### config.mk
export PLATFORM = ihp-sg13g2
export DESIGN_NAME = core_mrnw1p_wrsched_flat
export DESIGN_NICKNAME = d
export VERILOG_FILES = /design/src/rtl/core_mrnw1p_wrsched_if.sv /design/src/rtl/core_mrnw1p_wrsched.sv /design/src/flat_wrapper.sv
export SDC_FILE = /design/constraint.sdc
export NUM_CORES = 1
export LEC_CHECK = 0
export ABC_AREA = 0
export ABC_CLOCK_PERIOD_IN_PS = 2300
export BUFFER_PORTS_ARGS = -buffer_cell sg13g2_buf_2
export CAP_MARGIN = 20
export CORE_MARGIN = 17
export CORE_UTILIZATION = 35
export DETAILED_ROUTE_END_ITERATION = 10
export PLACE_DENSITY = 0.64
export SKIP_CTS_REPAIR_TIMING = 1
export SLEW_MARGIN = 0
export SYNTH_ARGS = -nofsm -noshare
export SYNTH_HDL_FRONTEND = slang
export SYNTH_SLANG_ARGS = --single-unit
### constraint.sdc
create_clock -name clk -period 2.3 [get_ports clk]
set_clock_uncertainty 0.15 [all_clocks]
set_input_delay 0.69 -clock clk [delete_from_list [all_inputs] [get_ports clk]]
set_output_delay 0.69 -clock clk [all_outputs]
set_load 0.02 [all_outputs]
### src/rtl/core_mrnw1p_wrsched_if.sv
// Write-side bus of the bank-conflict scheduler: per-port
// valid/ready requests in, per-lane core writes out.
interface core_mrnw1p_wrsched_if #(
   parameter int WIDTH   = 32,
   parameter int BITADDR = 13,
   parameter int NUMWRPT = 3
) ();
   logic [NUMWRPT-1:0]         wr_vld;
   logic [NUMWRPT-1:0]         wr_rdy;
   logic [NUMWRPT*BITADDR-1:0] wr_addr;
   logic [NUMWRPT*WIDTH-1:0]   wr_din;
   logic                       core_rdy;
   logic [NUMWRPT-1:0]         vwrite;
   logic [NUMWRPT*BITADDR-1:0] vwraddr;
   logic [NUMWRPT*WIDTH-1:0]   vdin;

   modport master (
      output wr_vld, wr_addr, wr_din, core_rdy,
      input  wr_rdy, vwrite, vwraddr, vdin
   );

   modport slave (
      input  wr_vld, wr_addr, wr_din, core_rdy,
      output wr_rdy, vwrite, vwraddr, vdin
   );
endinterface

### src/rtl/core_mrnw1p_wrsched.sv
// Write-port bank-conflict scheduler: per-port FIFOs, one issue per bank.
// Optional conflict counter: define CORE_MRNW1P_WRSCHED_CNT_EN.
module core_mrnw1p_wrsched #(
   parameter int WIDTH   = 32,
   parameter int BITADDR = 13,
   parameter int NUMADDR = 8192,
   parameter int NUMWRPT = 3,
   parameter int NUMVBNK = 8,
   parameter int BITVBNK = 3,
   parameter int NUMVROW = 1024,
   parameter int BITVROW = 10,
   parameter int FIFODPT = 4,
   parameter int BITFIFO = 2
) (
   input  logic                    clk,
   input  logic                    rst,
   core_mrnw1p_wrsched_if.slave    bus,
   output logic                    idle,
   output logic [15:0]             cflt_cnt
);

   localparam int ENTW = BITADDR + WIDTH;
   localparam int OCCW = BITFIFO + 1;
   localparam int RRW  = (NUMWRPT > 1) ? $clog2(NUMWRPT) : 1;

   if ((NUMVBNK * NUMVROW < NUMADDR) || ((1 << BITVROW) < NUMVROW) ||
       ((1 << BITVBNK) < NUMVBNK) || ((1 << BITFIFO) != FIFODPT) ||
       (FIFODPT < 2)) begin : g_bad_cfg
      $error("core_mrnw1p_wrsched: inconsistent geometry parameters");
   end

   logic [ENTW-1:0]    mem_q  [NUMWRPT][FIFODPT];
   logic [BITFIFO-1:0] wptr_q [NUMWRPT];
   logic [BITFIFO-1:0] wptr_d [NUMWRPT];
   logic [BITFIFO-1:0] rptr_q [NUMWRPT];
   logic [BITFIFO-1:0] rptr_d [NUMWRPT];
   logic [OCCW-1:0]    occ_q  [NUMWRPT];
   logic [OCCW-1:0]    occ_d  [NUMWRPT];
   logic [RRW-1:0]     rr_q, rr_d;

   logic [NUMWRPT-1:0]         vwrite_q, vwrite_d;
   logic [NUMWRPT*BITADDR-1:0] vwraddr_q, vwraddr_d;
   logic [NUMWRPT*WIDTH-1:0]   vdin_q, vdin_d;
   logic                       idle_q, idle_d;

   logic [NUMWRPT-1:0] rdy;
   logic [NUMWRPT-1:0] push;
   logic [NUMWRPT-1:0] grant;
   logic               denied;
   logic [BITADDR-1:0] head_addr [NUMWRPT];
   logic [WIDTH-1:0]   head_data [NUMWRPT];
   logic [BITVBNK-1:0] head_bnk  [NUMWRPT];

   // Accept side and head decode; a full FIFO refuses even while popping.
   always_comb begin
      rdy  = '0;
      push = '0;
      for (int p = 0; p < NUMWRPT; p++) begin
         rdy[p]  = rst & bus.core_rdy & (occ_q[p] != OCCW'(FIFODPT));
         push[p] = bus.wr_vld[p] & rdy[p];
         {head_addr[p], head_data[p]} = mem_q[p][rptr_q[p]];
         head_bnk[p] = BITVBNK'(head_addr[p] % BITADDR'(NUMVBNK));
      end
   end

   assign bus.wr_rdy = rdy;

   // Round-robin scan from rr; first port to claim a bank wins it.
   always_comb begin
      logic [NUMVBNK-1:0] claimed;
      int                 p;
      claimed = '0;
      grant   = '0;
      denied  = 1'b0;
      p       = 0;
      if (bus.core_rdy) begin
         for (int k = 0; k < NUMWRPT; k++) begin
            p = (int'(rr_q) + k) % NUMWRPT;
            if (occ_q[p] != '0) begin
               if (claimed[head_bnk[p]]) begin
                  denied = 1'b1;
               end else begin
                  grant[p]               = 1'b1;
                  claimed[head_bnk[p]]   = 1'b1;
               end
            end
         end
      end
   end

   // Next state: FIFO pointers/occupancy, issued lanes, priority, idle.
   always_comb begin
      wptr_d    = wptr_q;
      rptr_d    = rptr_q;
      occ_d     = occ_q;
      vwrite_d  = grant;
      vwraddr_d = '0;
      vdin_d    = '0;
      rr_d      = rr_q;
      idle_d    = (grant == '0);
      for (int p = 0; p < NUMWRPT; p++) begin
         if (push[p]) begin
            wptr_d[p] = wptr_q[p] + BITFIFO'(1);
         end
         if (grant[p]) begin
            rptr_d[p] = rptr_q[p] + BITFIFO'(1);
            vwraddr_d[p*BITADDR +: BITADDR] = head_addr[p];
            vdin_d[p*WIDTH +: WIDTH]        = head_data[p];
         end
         occ_d[p] = occ_q[p] + OCCW'(push[p]) - OCCW'(grant[p]);
         if (occ_d[p] != '0) begin
            idle_d = 1'b0;
         end
      end
      if (denied) begin
         rr_d = (rr_q == RRW'(NUMWRPT - 1)) ? '0 : rr_q + RRW'(1);
      end
   end

   // Control state; reset discards everything queued.
   always_ff @(posedge clk) begin
      if (!rst) begin
         for (int p = 0; p < NUMWRPT; p++) begin
            wptr_q[p] <= '0;
            rptr_q[p] <= '0;
            occ_q[p]  <= '0;
         end
         rr_q      <= '0;
         vwrite_q  <= '0;
         vwraddr_q <= '0;
         vdin_q    <= '0;
         idle_q    <= 1'b1;
      end else begin
         wptr_q    <= wptr_d;
         rptr_q    <= rptr_d;
         occ_q     <= occ_d;
         rr_q      <= rr_d;
         vwrite_q  <= vwrite_d;
         vwraddr_q <= vwraddr_d;
         vdin_q    <= vdin_d;
         idle_q    <= idle_d;
      end
   end

   // FIFO storage; contents are don't-care until pointed at.
   always_ff @(posedge clk) begin
      for (int p = 0; p < NUMWRPT; p++) begin
         if (push[p]) begin
            mem_q[p][wptr_q[p]] <= {bus.wr_addr[p*BITADDR +: BITADDR],
                                    bus.wr_din[p*WIDTH +: WIDTH]};
         end
      end
   end

   assign bus.vwrite  = vwrite_q;
   assign bus.vwraddr = vwraddr_q;
   assign bus.vdin    = vdin_q;
   assign idle        = idle_q;

`ifdef CORE_MRNW1P_WRSCHED_CNT_EN
   logic [15:0] cnt_q, cnt_d;

   // Saturating count of cycles with at least one denied head.
   always_comb begin
      cnt_d = cnt_q;
      if (denied && (cnt_q != 16'hFFFF)) begin
         cnt_d = cnt_q + 16'd1;
      end
   end

   // Counter register.
   always_ff @(posedge clk) begin
      if (!rst) begin
         cnt_q <= '0;
      end else begin
         cnt_q <= cnt_d;
      end
   end

   assign cflt_cnt = cnt_q;
`else
   assign cflt_cnt = '0;
`endif

endmodule
### src/flat_wrapper.sv
// flat-port wrapper written by rule: the top's interface ports become plain ports
module core_mrnw1p_wrsched_flat 
#(
   parameter int WIDTH   = 32,
   parameter int BITADDR = 13,
   parameter int NUMADDR = 8192,
   parameter int NUMWRPT = 3,
   parameter int NUMVBNK = 8,
   parameter int BITVBNK = 3,
   parameter int NUMVROW = 1024,
   parameter int BITVROW = 10,
   parameter int FIFODPT = 4,
   parameter int BITFIFO = 2
)
  (clk, rst, idle, cflt_cnt, bus_wr_vld, bus_wr_addr, bus_wr_din, bus_core_rdy, bus_wr_rdy, bus_vwrite, bus_vwraddr, bus_vdin);
  core_mrnw1p_wrsched_if #(.WIDTH(WIDTH), .BITADDR(BITADDR), .NUMWRPT(NUMWRPT)) bus_i ();
  input  logic clk;
  input  logic rst;
  output logic idle;
  output logic [15:0] cflt_cnt;
  input wire logic [$bits(bus_i.wr_vld)-1:0] bus_wr_vld;
  input wire logic [$bits(bus_i.wr_addr)-1:0] bus_wr_addr;
  input wire logic [$bits(bus_i.wr_din)-1:0] bus_wr_din;
  input wire logic [$bits(bus_i.core_rdy)-1:0] bus_core_rdy;
  output wire logic [$bits(bus_i.wr_rdy)-1:0] bus_wr_rdy;
  output wire logic [$bits(bus_i.vwrite)-1:0] bus_vwrite;
  output wire logic [$bits(bus_i.vwraddr)-1:0] bus_vwraddr;
  output wire logic [$bits(bus_i.vdin)-1:0] bus_vdin;
  assign bus_i.wr_vld = bus_wr_vld;
  assign bus_i.wr_addr = bus_wr_addr;
  assign bus_i.wr_din = bus_wr_din;
  assign bus_i.core_rdy = bus_core_rdy;
  assign bus_wr_rdy = bus_i.wr_rdy;
  assign bus_vwrite = bus_i.vwrite;
  assign bus_vwraddr = bus_i.vwraddr;
  assign bus_vdin = bus_i.vdin;
  core_mrnw1p_wrsched #(.WIDTH(WIDTH), .BITADDR(BITADDR), .NUMADDR(NUMADDR), .NUMWRPT(NUMWRPT), .NUMVBNK(NUMVBNK), .BITVBNK(BITVBNK), .NUMVROW(NUMVROW), .BITVROW(BITVROW), .FIFODPT(FIFODPT), .BITFIFO(BITFIFO)) u_core (.clk(clk), .rst(rst), .bus(bus_i), .idle(idle), .cflt_cnt(cflt_cnt));
endmodule
# Yosys cells after proc, flatten, opt, wreduce, memory -nomap -nowiden
# Memories as Yosys holds them, arrays and structs flattened.
# Cells that the tools add are included.
# totals
ff_bits	162
ramBits	540
rom_bits	8
input_bits	141
out_inout_bits	158
word_cells	182
memories	2
# memory_table
name	words	width	rd	rd_ports_with_merged_regs	write_ports	line	text
u_core.mem_q	3	180	3	0	3	core_mrnw1p_wrsched.sv:32	logic [ENTW-1:0] mem_q [NUMWRPT][FIFODPT];
(name not given)	8	1	1	0	0	core_mrnw1p_wrsched.sv:80	if (claimed[head_bnk[p]]) begin
# op_classes
addsub	15
n_div	3
magnitude_cmp	23
eq_ne	4
muxes	80
n_bitwise	19
reduce_logical	18
# ops
operator	n
$mux W180	3
$mux W45	9
$bmux W45 S2	3
$demux W45 S2	3
$ge A32 B1 Y1 const B	3
$ge A32 B3 Y1 const B	3
$lt A32 B4 Y1 const B	3
$not A32 Y32	3
$mod A32 B3 Y32 const B	2
$mux W3	21
$mux W8	6
$bmux W3 S2	6
$mod A3 B3 Y32 const B	1
$mux W1	21
$ge A3 B3 Y1 const B	6
$not A2 Y3	6
$reduce_bool A3 Y1	6
$add A2 B1 Y2 const B	7
$lt A3 B4 Y1 const B	3
$add A3 B1 Y3	3
$lt A3 B1 Y1 const B	3
$ne A3 B3 Y1 const B	3
$sub A3 B1 Y3	3
$logic_and A1 B1 Y1	8
13 further kinds	27

# Depth between registers and ports, before layout
# Gate-level depths: netlist (run 1).
# logic_depth
ltp_word	29
ltp_mapped	19
ltp_nobuf	12

# Least setup slack after synthesis (run 1)
# Ideal clock, no wire load.
# synth_path
path_type	input to register
from	in bus_core_rdy
to	mem u_core.mem_q[0][139] (netlist bit)
setup_ps	122
arrival_time_ps	2147
slack_ps	-118
cell_stages	10
n_path_buf	4
cell_sequence	buf_1 nand2_1 a21oi_1 and2_1 buf_1 inv_1 nor3_1 buf_1 buf_1 mux2_1
# synth_lines
element	line	text
start, declared	flat_wrapper.sv:24	input wire logic [$bits(bus_i.core_rdy)-1:0] bus_core_rdy;
end, declared	core_mrnw1p_wrsched.sv:32	

# Final worst setup path (run 1)
# layout_path
from	reg u_core.rptr_q[2] (netlist bit)
to	reg u_core.occ_q[4] (netlist bit)
# layout_between
elab_chain_cells	25
word_cells_on_any_way	48
classes_between	add/sub (1); order compare (4); mux (36); bitwise (4); reduce/logical (2); memory (1)
# layout_rtl
element	line	text
start, declared	core_mrnw1p_wrsched.sv:35	logic [BITFIFO-1:0] rptr_q [NUMWRPT];
start signal, assigned	core_mrnw1p_wrsched.sv:135	rptr_q <= rptr_d;
$not A2 Y3 (not written as such) (*)	core_mrnw1p_wrsched.sv:61	{head_addr[p], head_data[p]} = mem_q[p][rptr_q[p]];
$bmux W45 S2 (*)	core_mrnw1p_wrsched.sv:61	
$mux W45 (not written as such) (*) (2 in series)	core_mrnw1p_wrsched.sv:61	
$bmux W3 S2	core_mrnw1p_wrsched.sv:80, core_mrnw1p_wrsched.sv:84	
$mux W3 (not written as such) (2 in series)	core_mrnw1p_wrsched.sv:80, core_mrnw1p_wrsched.sv:84	
$lt A3 B4 Y1 (not written as such) or $ge A3 B1 Y1 (tied branches)	core_mrnw1p_wrsched.sv:84	claimed[head_bnk[p]] = 1'b1;
$logic_and A1 B1 Y1 (not written as such)	core_mrnw1p_wrsched.sv:84	
$mux W1 (not written as such)	core_mrnw1p_wrsched.sv:84	
(+7 left out)	-	
$mux W8	core_mrnw1p_wrsched.sv:79	if (occ_q[p] != '0) begin
$mux W8	core_mrnw1p_wrsched.sv:76	if (bus.core_rdy) begin
$bmux W1 S3	core_mrnw1p_wrsched.sv:80	
$mux W1 (not written as such)	core_mrnw1p_wrsched.sv:80	
$mux W3	core_mrnw1p_wrsched.sv:80	
$mux W3 (*)	core_mrnw1p_wrsched.sv:79	
$mux W3 (*)	core_mrnw1p_wrsched.sv:76	
$sub A3 B1 Y3 (*)	core_mrnw1p_wrsched.sv:110	occ_d[p] = occ_q[p] + OCCW'(push[p]) - OCCW'(grant[p]);
end signal, assigned by index	core_mrnw1p_wrsched.sv:126	occ_q[p] <= '0;
end signal, assigned	core_mrnw1p_wrsched.sv:136	occ_q <= occ_d;
end, declared	core_mrnw1p_wrsched.sv:37	logic [OCCW-1:0] occ_q [NUMWRPT];
# Mark *: on every way between the ends. The rest lies on a longest branch, timed or not. The select of a mux whose other input is x is not followed.
# A chain may end at the register's enable or synchronous reset.

==> results of run 1 <==
==> cells by family (layout without fill, tap and decap cells) <==
family,count (synthesis),count (layout),share of synthesized area [%]
AOI/OAI and AO/OA,52,52,0.934
xor gates and xnor gates,23,23,0.608
buffers and inverters,188,696,3.22
DFF,702,702,62.6
muxes,695,695,27.9
other,2,718,0.0264
and+or+nand+nor,283,283,4.73
==> per-layer routing <==
| layer | routed length, um | GRT usage [%] | part of all wire (%) | up-vias |
|---|---|---|---|---|
| Metal3 | 44000 | 11.4 | 46 | 77 |
| Metal2 | 51400 | 15.5 | 54 | 7421 |
| Metal5 | 14 | 0 | 0.015 | - |
| Metal4 | 464 | 0 | 0.48 | 2 |
| Metal1 | - | - | - | 9393 |
==> where the power goes <==
group | switching [W] | internal (W)
Sequential | 0.000548 | 0.0188
Clock | 0.00366 | 0.00713
Combinational | 0.00200 | 0.00313
==> sequential cells by signal (all words and copies together), names as in the netlist <==
name	cells
u_core.wptr_q	6
u_core.occ_q	9
u_core.mem_q	540
u_core.idle	1
u_core.bus.vwrite	3
u_core.rr_q	2
u_core.rptr_q	6
u_core.bus.vdin	96
u_core.bus.vwraddr	39
==> worst max-delay path by stage <==
stage	start	to	cells after the start
after floorplan	bus_core_rdy	u_core.mem_q[0][139]	10
final	u_core.rptr_q[2]	u_core.occ_q[4]	14
after CTS	u_core.rptr_q[4]	u_core.bus.vwraddr[15]	13
after detailed placement	u_core.rptr_q[0]	u_core.bus.vwraddr[19]	13
after global placement	u_core.rptr_q[2]	u_core.bus.vwraddr[35]	15
after global routing	u_core.rptr_q[2]	u_core.idle	14
==> Yosys cell counts, drive strengths merged <==
master / instances / area share (%)
a21o: 2 / 0.046
a21oi: 16 / 0.27
a221oi: 3 / 0.079
a22oi: 7 / 0.14
and2: 154 / 2.5
and3: 2 / 0.046
and4: 4 / 0.11
buf: 173 / 3.1
dfrbpq: 702 / 63
inv: 15 / 0.15
mux2: 560 / 19
mux4: 135 / 9.4
nand2: 21 / 0.28
nand2b: 7 / 0.12
nand3: 14 / 0.23
nand3b: 7 / 0.16
nand4: 3 / 0.059
nor2: 35 / 0.48
nor2b: 4 / 0.079
nor3: 14 / 0.24
nor4: 8 / 0.18
o21ai: 24 / 0.40
or2: 4 / 0.066
or3: 4 / 0.093
or4: 2 / 0.053
tiehi: 1 / 0.013
tielo: 1 / 0.013
xnor2: 16 / 0.42
xor2: 7 / 0.19
==> worst max-delay path, stage by stage, from the launching register on <==
cell	delay, ps
dfrbpq_2	230
mux4_1	320
mux2_1	160
a221oi_1	220
inv_1	70
a22oi_1	110
nor2_1	50
a221oi_1	240
o21ai_1	140
buf_2	120
buf_1	80
nor2_1	90
mux2_1	130
xor2_1	100
and2_1	90
==> stage by stage <==
step                      setup TNS [ps]  area [sq um]  setup slack (ps)  cells  hold slack (ps)
final                              -2580         69500              -108   3169              163
after global routing              -23430         69500              -243   3169              172
after CTS                         -21090         68800              -236   3151              168
after detailed placement          -22400         63700              -218   3036              159
after global placement            -20860         63700              -194   3036              158
after floorplan                    -3090         60100             -47.0   2661              149
==> layout make-up <==
cell class	instances	area [sq um]	area share (%)
clock buffer	113	5130	7.37
clock inverter	2	10.9	0.0157
inverter	15	81.6	0.117
multi-input combinational	1053	18800	27.1
sequential	702	34400	49.5
tie	718	5210	7.50
timing repair buffer	566	5860	8.43
==> out/summary.txt, run 1 <==
Root Driver = buf_16
WL final = 95,900 um
remaining global-route overflow = 0
DR iter-0 viols = 583
dpl hpwl = 71,800 um
layout cell share with drive strength beyond 1 = 17.4%
Mapped Cells = 1,945
drt pass-1 iters = 7
FF-to-FF Start = u_core.rptr_q[2]
reg2reg end = u_core.occ_q[4]
initial antenna violation count = 1
Synth cell types = 38
CTS tree = done
Total GRT Usage = 6.64%
leakage = 5890 nW
Worst Hold Path EP = u_core.mem_q[0][2]
die height = 430 um
total power = 0.0353 W
die width = 430 um
Filler Cells Inserted = 8,626
Min Clock Period, post-route = 2410 ps
final worst slack = -108 ps
kind of critical path = reg2reg
Final Max Slew Viols = 0
CTS Buf Count = 105
Vias/cell = 5.33
routed vias = 16,893
placement row count = 104
core box area = 0.155 sq mm
max frequency = 415 MHz
power per standard cell area = 508 mW/mm^2
total of warnings raised by yosys = 2
Data required, critical path = 2380 ps
Final Hold Fails = 0
peak supply drop = 7.32 mV
Worst setup EP type = flip-flop
latest clock arrival within the worst-skew pair = 350 ps
initial core utilization = 35.3%
syn_area_per_cell = 28.2 sq um
Clock Pin Slew Worst Setup and Hold Paths = 30 ps
routability cong. = 0.491
status = complete, but fails checks
Seq cells post-synth = 702
die area = 0.185 sq mm
Final Cycle Share = 105%
num ports = 299
drt wl/cell = 30.3 um
Tap Cells = 0
failing checks = fanout limit, setup timing
hold wc startpoint = u_core.mem_q[0][2]
pin count of the biggest net entering global routing = 17
Reg2Reg Depth = 14
Worst Hold Depth = 1
worst path arrival time = 2490 ps
Total Nets Final = 3,302
Least-Margin Pin Slew = 452 ps
Max Root-Sink Buffers = 3
ANT nets after route = 0
commonest cells after routing, fill and taps aside = 702 x tiehi, 699 x dfrbpq_1, 560 x mux2_1
synth-to-layout area growth = 26.6%
sequential fraction of the synthesis area = 62.6%
first-pass GRT wire length = 142,000 um
RSZ-0062 raised after global routing = yes
Max-slew headroom = 82.0%
vias in the first global route = 18,946
max-capacitance violation count = 0
port bufs = 282
R2R Setup Slk = -110 ps
Critical Path Start Type = flip-flop
clk sinks = 702
DRC viols = 0
max-fanout violation count = 1
commonest non-fill, non-tap cell in the layout = tiehi
ANT cells = 0
Core Util, Final = 44.7%
htree depth = 4
worst hold path class = reg2reg
CP max FO = 5
Post-Syn Area = 0.0549 sq mm
Final setup viols = 87
Power figures use the tool's default switching activity.
==> run 2, diff against run 1 <==
--- a/config.mk
+++ b/config.mk
@@ -6,13 +6,13 @@
 export NUM_CORES = 1
 export LEC_CHECK = 0
 export ABC_AREA = 0
-export ABC_CLOCK_PERIOD_IN_PS = 2300
+export ABC_CLOCK_PERIOD_IN_PS = 2950
 export BUFFER_PORTS_ARGS = -buffer_cell sg13g2_buf_2
 export CAP_MARGIN = 20
 export CORE_MARGIN = 17
 export CORE_UTILIZATION = 35
+export CTS_CLUSTER_DIAMETER = 50
 export DETAILED_ROUTE_END_ITERATION = 10
-export PLACE_DENSITY = 0.64
 export SKIP_CTS_REPAIR_TIMING = 1
 export SLEW_MARGIN = 0
 export SYNTH_ARGS = -nofsm -noshare
==> constraint.sdc (replaced) <==
create_clock -name clk -period 2.95 [get_ports clk]
set_clock_uncertainty 0.15 [all_clocks]
set_input_delay 0.885 -clock clk [delete_from_list [all_inputs] [get_ports clk]]
set_output_delay 0.885 -clock clk [all_outputs]
set_load 0.02 [all_outputs]
==> run 2 against run 1 <==
  * The run ends with fanout limit unresolved
  * Power decreased by 10%
  * Global-route usage about the same
  * First-iteration DRC count decreased by 6.2%
  * Critical path type unchanged
  * Largest cell class unchanged
==> out/summary.txt, run 2 (synthesis gave the netlist of run 1 again) <==
power per standard cell area = 445 mW/mm^2
cell breakdown of the critical path = mux4_1 -> xor2_1 -> and2_1 -> or4_1 -> nor4_1 -> nand2b_1 -> a221oi_1 -> o21ai_1 -> buf_2 -> buf_1 -> nor2b_2 -> a221oi_1 -> or4_1 -> o21ai_1
Max-slew headroom = 80.5%
die area = 0.185 sq mm
remaining global-route overflow = 0
Worst path top cell family by delay = simple AND/OR/NAND/NOR gates
htree depth = 5
dpl cells = 2,961
Final Hold Fails = 0
Critical Path Start Type = flip-flop
core box area = 0.155 sq mm
worst hold path class = reg2reg
clk sinks = 702
num ports = 299
Placed Area = 0.0625 sq mm
commonest cells after routing, fill and taps aside = 702 x dfrbpq_1, 702 x tiehi, 560 x mux2_1
die width = 430 um
CTS tree = done
CTS Buf Count = 165
CP max FO = 7
failing checks = fanout limit
Clock Pin Slew Worst Setup and Hold Paths = 20 ps
dpl hpwl = 71,000 um
worst path buffer plus inverter count = 2
drt wl/cell = 30.0 um
kind of critical path = reg2reg
placement row count = 104
Total Nets Final = 3,270
drt pass-1 iters = 4
routed vias = 16,985
pin count of the biggest net entering global routing = 17
routability cong. = 0.487
Min Clock Period, post-route = 2710 ps
vias in the first global route = 19,143
Max Root-Sink Buffers = 4
peak supply drop = 5.43 mV
Root Driver = buf_16
Slowest-stage cell, CP = mux4_1
Post-Layout Inst Area = 0.0714 sq mm
Data required, critical path = 3060 ps
Final setup viols = 0
final total negative setup slack = 0 ps
Final Cycle Share = 91.9%
max-fanout violation count = 1
WL final = 95,900 um
Filler Cells Inserted = 8,532
port bufs = 282
leakage = 5810 nW
initial antenna violation count = 4
max-capacitance violation count = 0
status = complete, but fails checks
Final Max Slew Viols = 0
latest clock arrival within the worst-skew pair = 410 ps
Vias/cell = 5.31
fin cells = 3,200
DRC viols = 0
die height = 430 um
ANT cells = 0
initial core utilization = 35.3%
Total GRT Usage = 6.65%
RSZ-0062 raised after global routing = no
Least-Margin Pin Slew = 488 ps
layout cell share with drive strength beyond 1 = 17.1%
hold slack = 163 ps
Worst setup EP type = flip-flop
first-pass GRT wire length = 143,000 um
ANT nets after route = 0
max frequency = 369 MHz
worst path arrival time = 2820 ps
synth-to-layout area growth = 30.0%
CP peak stage delay = 370 ps
Largest register FFs = 540
DR iter-0 viols = 547
Tap Cells = 0
-- run 2: changes by cell type in the layout (fill, tap and decap cells not counted), sizes merged --
| cell | delta |
|---|---|
| inv | +42 |
| buf | -11 |
-- run 2: layout make-up --
class / count / area [sq um] / share of cell area (%)
clock buffers: 194 / 8560 / 12.0
repair buffers: 474 / 4100 / 5.74
inverters: 15 / 81.6 / 0.114
multi-input cells: 1053 / 18800 / 26.3
tie cells: 718 / 5210 / 7.30
flip-flops and latches: 702 / 34400 / 48.1
clock inverters: 44 / 332 / 0.465
-- run 2: final timing paths --
| path | start | end | slack [ps] | depth (start not counted) |
|---|---|---|---|---|
| max | u_core.rptr_q[0] | u_core.idle | 240 | 14 |
| min | u_core.mem_q[0][505] | u_core.mem_q[0][505] | 160 | 1 |
| max reg2reg | u_core.rptr_q[0] | u_core.idle | 240 | 14 |
| min reg2reg | u_core.mem_q[0][505] | u_core.mem_q[0][505] | 160 | 1 |
-- run 2: metrics by stage --
stage | setup WS (ps) | utilization, % | total power [W]
after detailed placement | -21.1 | 40.2 | 0.0189
after floorplan | 337 | - | 0.0180
after global placement | 30.9 | 40.2 | 0.0188
after CTS | 230 | 45.9 | 0.0320
final | 239 | 45.9 | 0.0318
after global routing | 24.3 | 45.9 | 0.0327
-- run 2: power breakdown --
group / switching [W] / total, W / internal [W]
logic: 0.00146 / 0.00361 / 0.00215
clock network: 0.00365 / 0.0130 / 0.00936
registers: 0.000457 / 0.0151 / 0.0147
total: 0.00557 / 0.0318 / 0.0262
-- run 2: routing by layer --
layer   global-route usage, %  routed length (um)  vias to the layer above
Metal5                      0                  43                        -
Metal4                      0                 595                        6
Metal3                   11.1               43100                       99
Metal2                   15.9               52200                     7437
Metal1                      -                   -                     9443
==> run 3, diff against run 2 <==
--- a/config.mk
+++ b/config.mk
@@ -7,7 +7,7 @@
 export LEC_CHECK = 0
 export ABC_AREA = 0
 export ABC_CLOCK_PERIOD_IN_PS = 2950
-export BUFFER_PORTS_ARGS = -buffer_cell sg13g2_buf_2
+export BUFFER_PORTS_ARGS = -buffer_cell sg13g2_buf_4
 export CAP_MARGIN = 20
 export CORE_MARGIN = 17
 export CORE_UTILIZATION = 35
==> run 3 against run 2 <==
  * Critical path type unchanged
  * Cell area grew 2.4%
  * Wire length about the same
  * First-iteration DRC count increased by 8.4%
  * Sequential share of layout area down 1.1 points
  * Power rose by 1.1%
  * Core utilization up 1.1 points
  * The run still ends with fanout limit unresolved
  * Largest cell class unchanged
  * Critical path depth unchanged
  * Setup slack got worse by 29 ps
  * Combinational power grew 3%
==> out/summary.txt, run 3 (synthesis gave the netlist of run 1 again) <==
Net Sw Power = 0.00560 W
clk sinks = 702
layout cell share with drive strength beyond 1 = 17.2%
remaining global-route overflow = 0
Vias/cell = 5.35
Critical Path Start Type = flip-flop
RSZ-0062 raised after global routing = no
R2R Setup Slk = 210 ps
Worst setup EP type = flip-flop
worst path arrival time = 2870 ps
Net Sw Frac = 17.4%
drt wl/cell = 29.9 um
Clk pwr share = 41.2%
Final setup viols = 0
pin count of the biggest net entering global routing = 17
first-pass GRT wire length = 145,000 um
port bufs = 282
initial antenna violation count = 0
Max Root-Sink Buffers = 4
failing checks = fanout limit
worst hold path class = reg2reg
status = complete, but fails checks
Max-slew headroom = 82.7%
Total GRT Usage = 6.73%
reg2reg end = u_core.bus.vdin[47]
die width = 430 um
WL final = 95,900 um
Core Util, Final = 47.1%
max-capacitance violation count = 0
Total Nets Final = 3,274
Clock Pin Slew Worst Setup and Hold Paths = 20 ps
Data required, critical path = 3080 ps
num ports = 299
peak supply drop = 13.5 mV
routed vias = 17,147
Reg2Reg Depth = 14
Largest register FFs = 540
max-fanout violation count = 1
ANT nets after route = 0
Final Hold Fails = 0
Final Max Slew Viols = 0
die area = 0.185 sq mm
core box area = 0.155 sq mm
CP max FO = 8
DR iter-0 viols = 593
leakage = 5760 nW
FF-to-FF Start = u_core.rptr_q[4]
synth-to-layout area growth = 33.2%
Int Pwr = 0.0265 W
Worst Hold Path EP = u_core.mem_q[0][502]
Final Cycle Share = 92.9%
Min Clock Period, post-route = 2740 ps
routability cong. = 0.489
power per standard cell area = 439 mW/mm^2
initial core utilization = 35.3%
drt pass-1 iters = 4
dpl hpwl = 71,700 um
Tap Cells = 0
commonest cells after routing, fill and taps aside = 702 x dfrbpq_1, 702 x tiehi, 560 x mux2_1
vias in the first global route = 19,295
die height = 430 um
Worst Hold Depth = 1
kind of critical path = reg2reg
placement row count = 104
latest clock arrival within the worst-skew pair = 400 ps
hold wc startpoint = u_core.mem_q[0][502]
Least-Margin Pin Slew = 435 ps
final total negative setup slack = 0 ps
DRC viols = 0
max frequency = 365 MHz
htree depth = 5
CTS tree = done
Root Driver = buf_16
ANT cells = 0
CTS Buf Count = 165
Reg power frac = 47.2%
Logic pwr share = 11.6%
==> run 3: worst max-delay path by stage <==
stage | slack, ps | startpoint | to
3_3_place_gp | -40 | bus_core_rdy | u_core.mem_q[0][526]
5_1_grt | 30 | u_core.rptr_q[0] | u_core.bus.vdin[90]
3_5_place_dp | -60 | bus_core_rdy | u_core.mem_q[0][526]
2_1_floorplan | 340 | bus_core_rdy | u_core.mem_q[0][139]
6_report | 210 | u_core.rptr_q[4] | u_core.bus.vdin[47]
4_1_cts | 200 | u_core.rptr_q[4] | u_core.bus.vdin[90]
==> run 3: power groups by stage <==
| stage | combinational (W) | sequential [W] | clock [W] |
|---|---|---|---|
| 4_1_cts | 0.00377 | 0.0152 | 0.0134 |
| 3_3_place_gp | 0.00373 | 0.0152 | 0 |
| 5_1_grt | 0.00403 | 0.0152 | 0.0138 |
| 3_5_place_dp | 0.00373 | 0.0152 | 0 |
| 6_report | 0.00372 | 0.0151 | 0.0132 |
| 2_1_floorplan | 0.00290 | 0.0151 | 0 |
==> run 3: through the flow <==
| stage | hold slack, ps | cells | cell area (sq um) | total power [W] | worst slack (ps) |
|---|---|---|---|---|---|
| 2_1_floorplan | 149 | 2661 | 60100 | 0.0180 | 337 |
| 3_3_place_gp | 158 | 2966 | 64100 | 0.0190 | -36.2 |
| 3_5_place_dp | 159 | 2966 | 64100 | 0.0190 | -59.0 |
| 4_1_cts | 167 | 3208 | 73200 | 0.0323 | 204 |
| 5_1_grt | 173 | 3208 | 73200 | 0.0331 | 32.8 |
| 6_report | 163 | 3208 | 73200 | 0.0321 | 211 |
==> run 3: final cells by class <==
| type | count | area (sq um) |
|---|---|---|
| clock buffers | 199 | 8740 |
| clock inverters | 43 | 310 |
| fillers | 8380 | 82300 |
| inverters | 15 | 81.6 |
| multi-input cells | 1053 | 18800 |
| flip-flops and latches | 702 | 34400 |
| tie cells | 718 | 5210 |
| repair buffers | 478 | 5680 |
==> run 3: worst max-delay path, cell delays in order, from the launching register on <==
cell and delay [ps]:
dfrbpq_1 270, mux4_1 410, buf_1 140, a22oi_1 100, nand3_1 160, or2_1 140
a22oi_1 90, nor2_1 60, a221oi_1 250, o21ai_1 240, nor2_1 150, buf_8 130
buf_2 110, buf_2 130, and2_1 100
==> run 3: routing by layer <==
layer | track usage [%] | wire length, um | vias to the layer above
Metal1 | - | - | 9440
Metal2 | 16.1 | 52000 | 7585
Metal3 | 11.2 | 43100 | 114
Metal4 | 0.0428 | 829 | 8
Metal5 | 0 | 60 | -
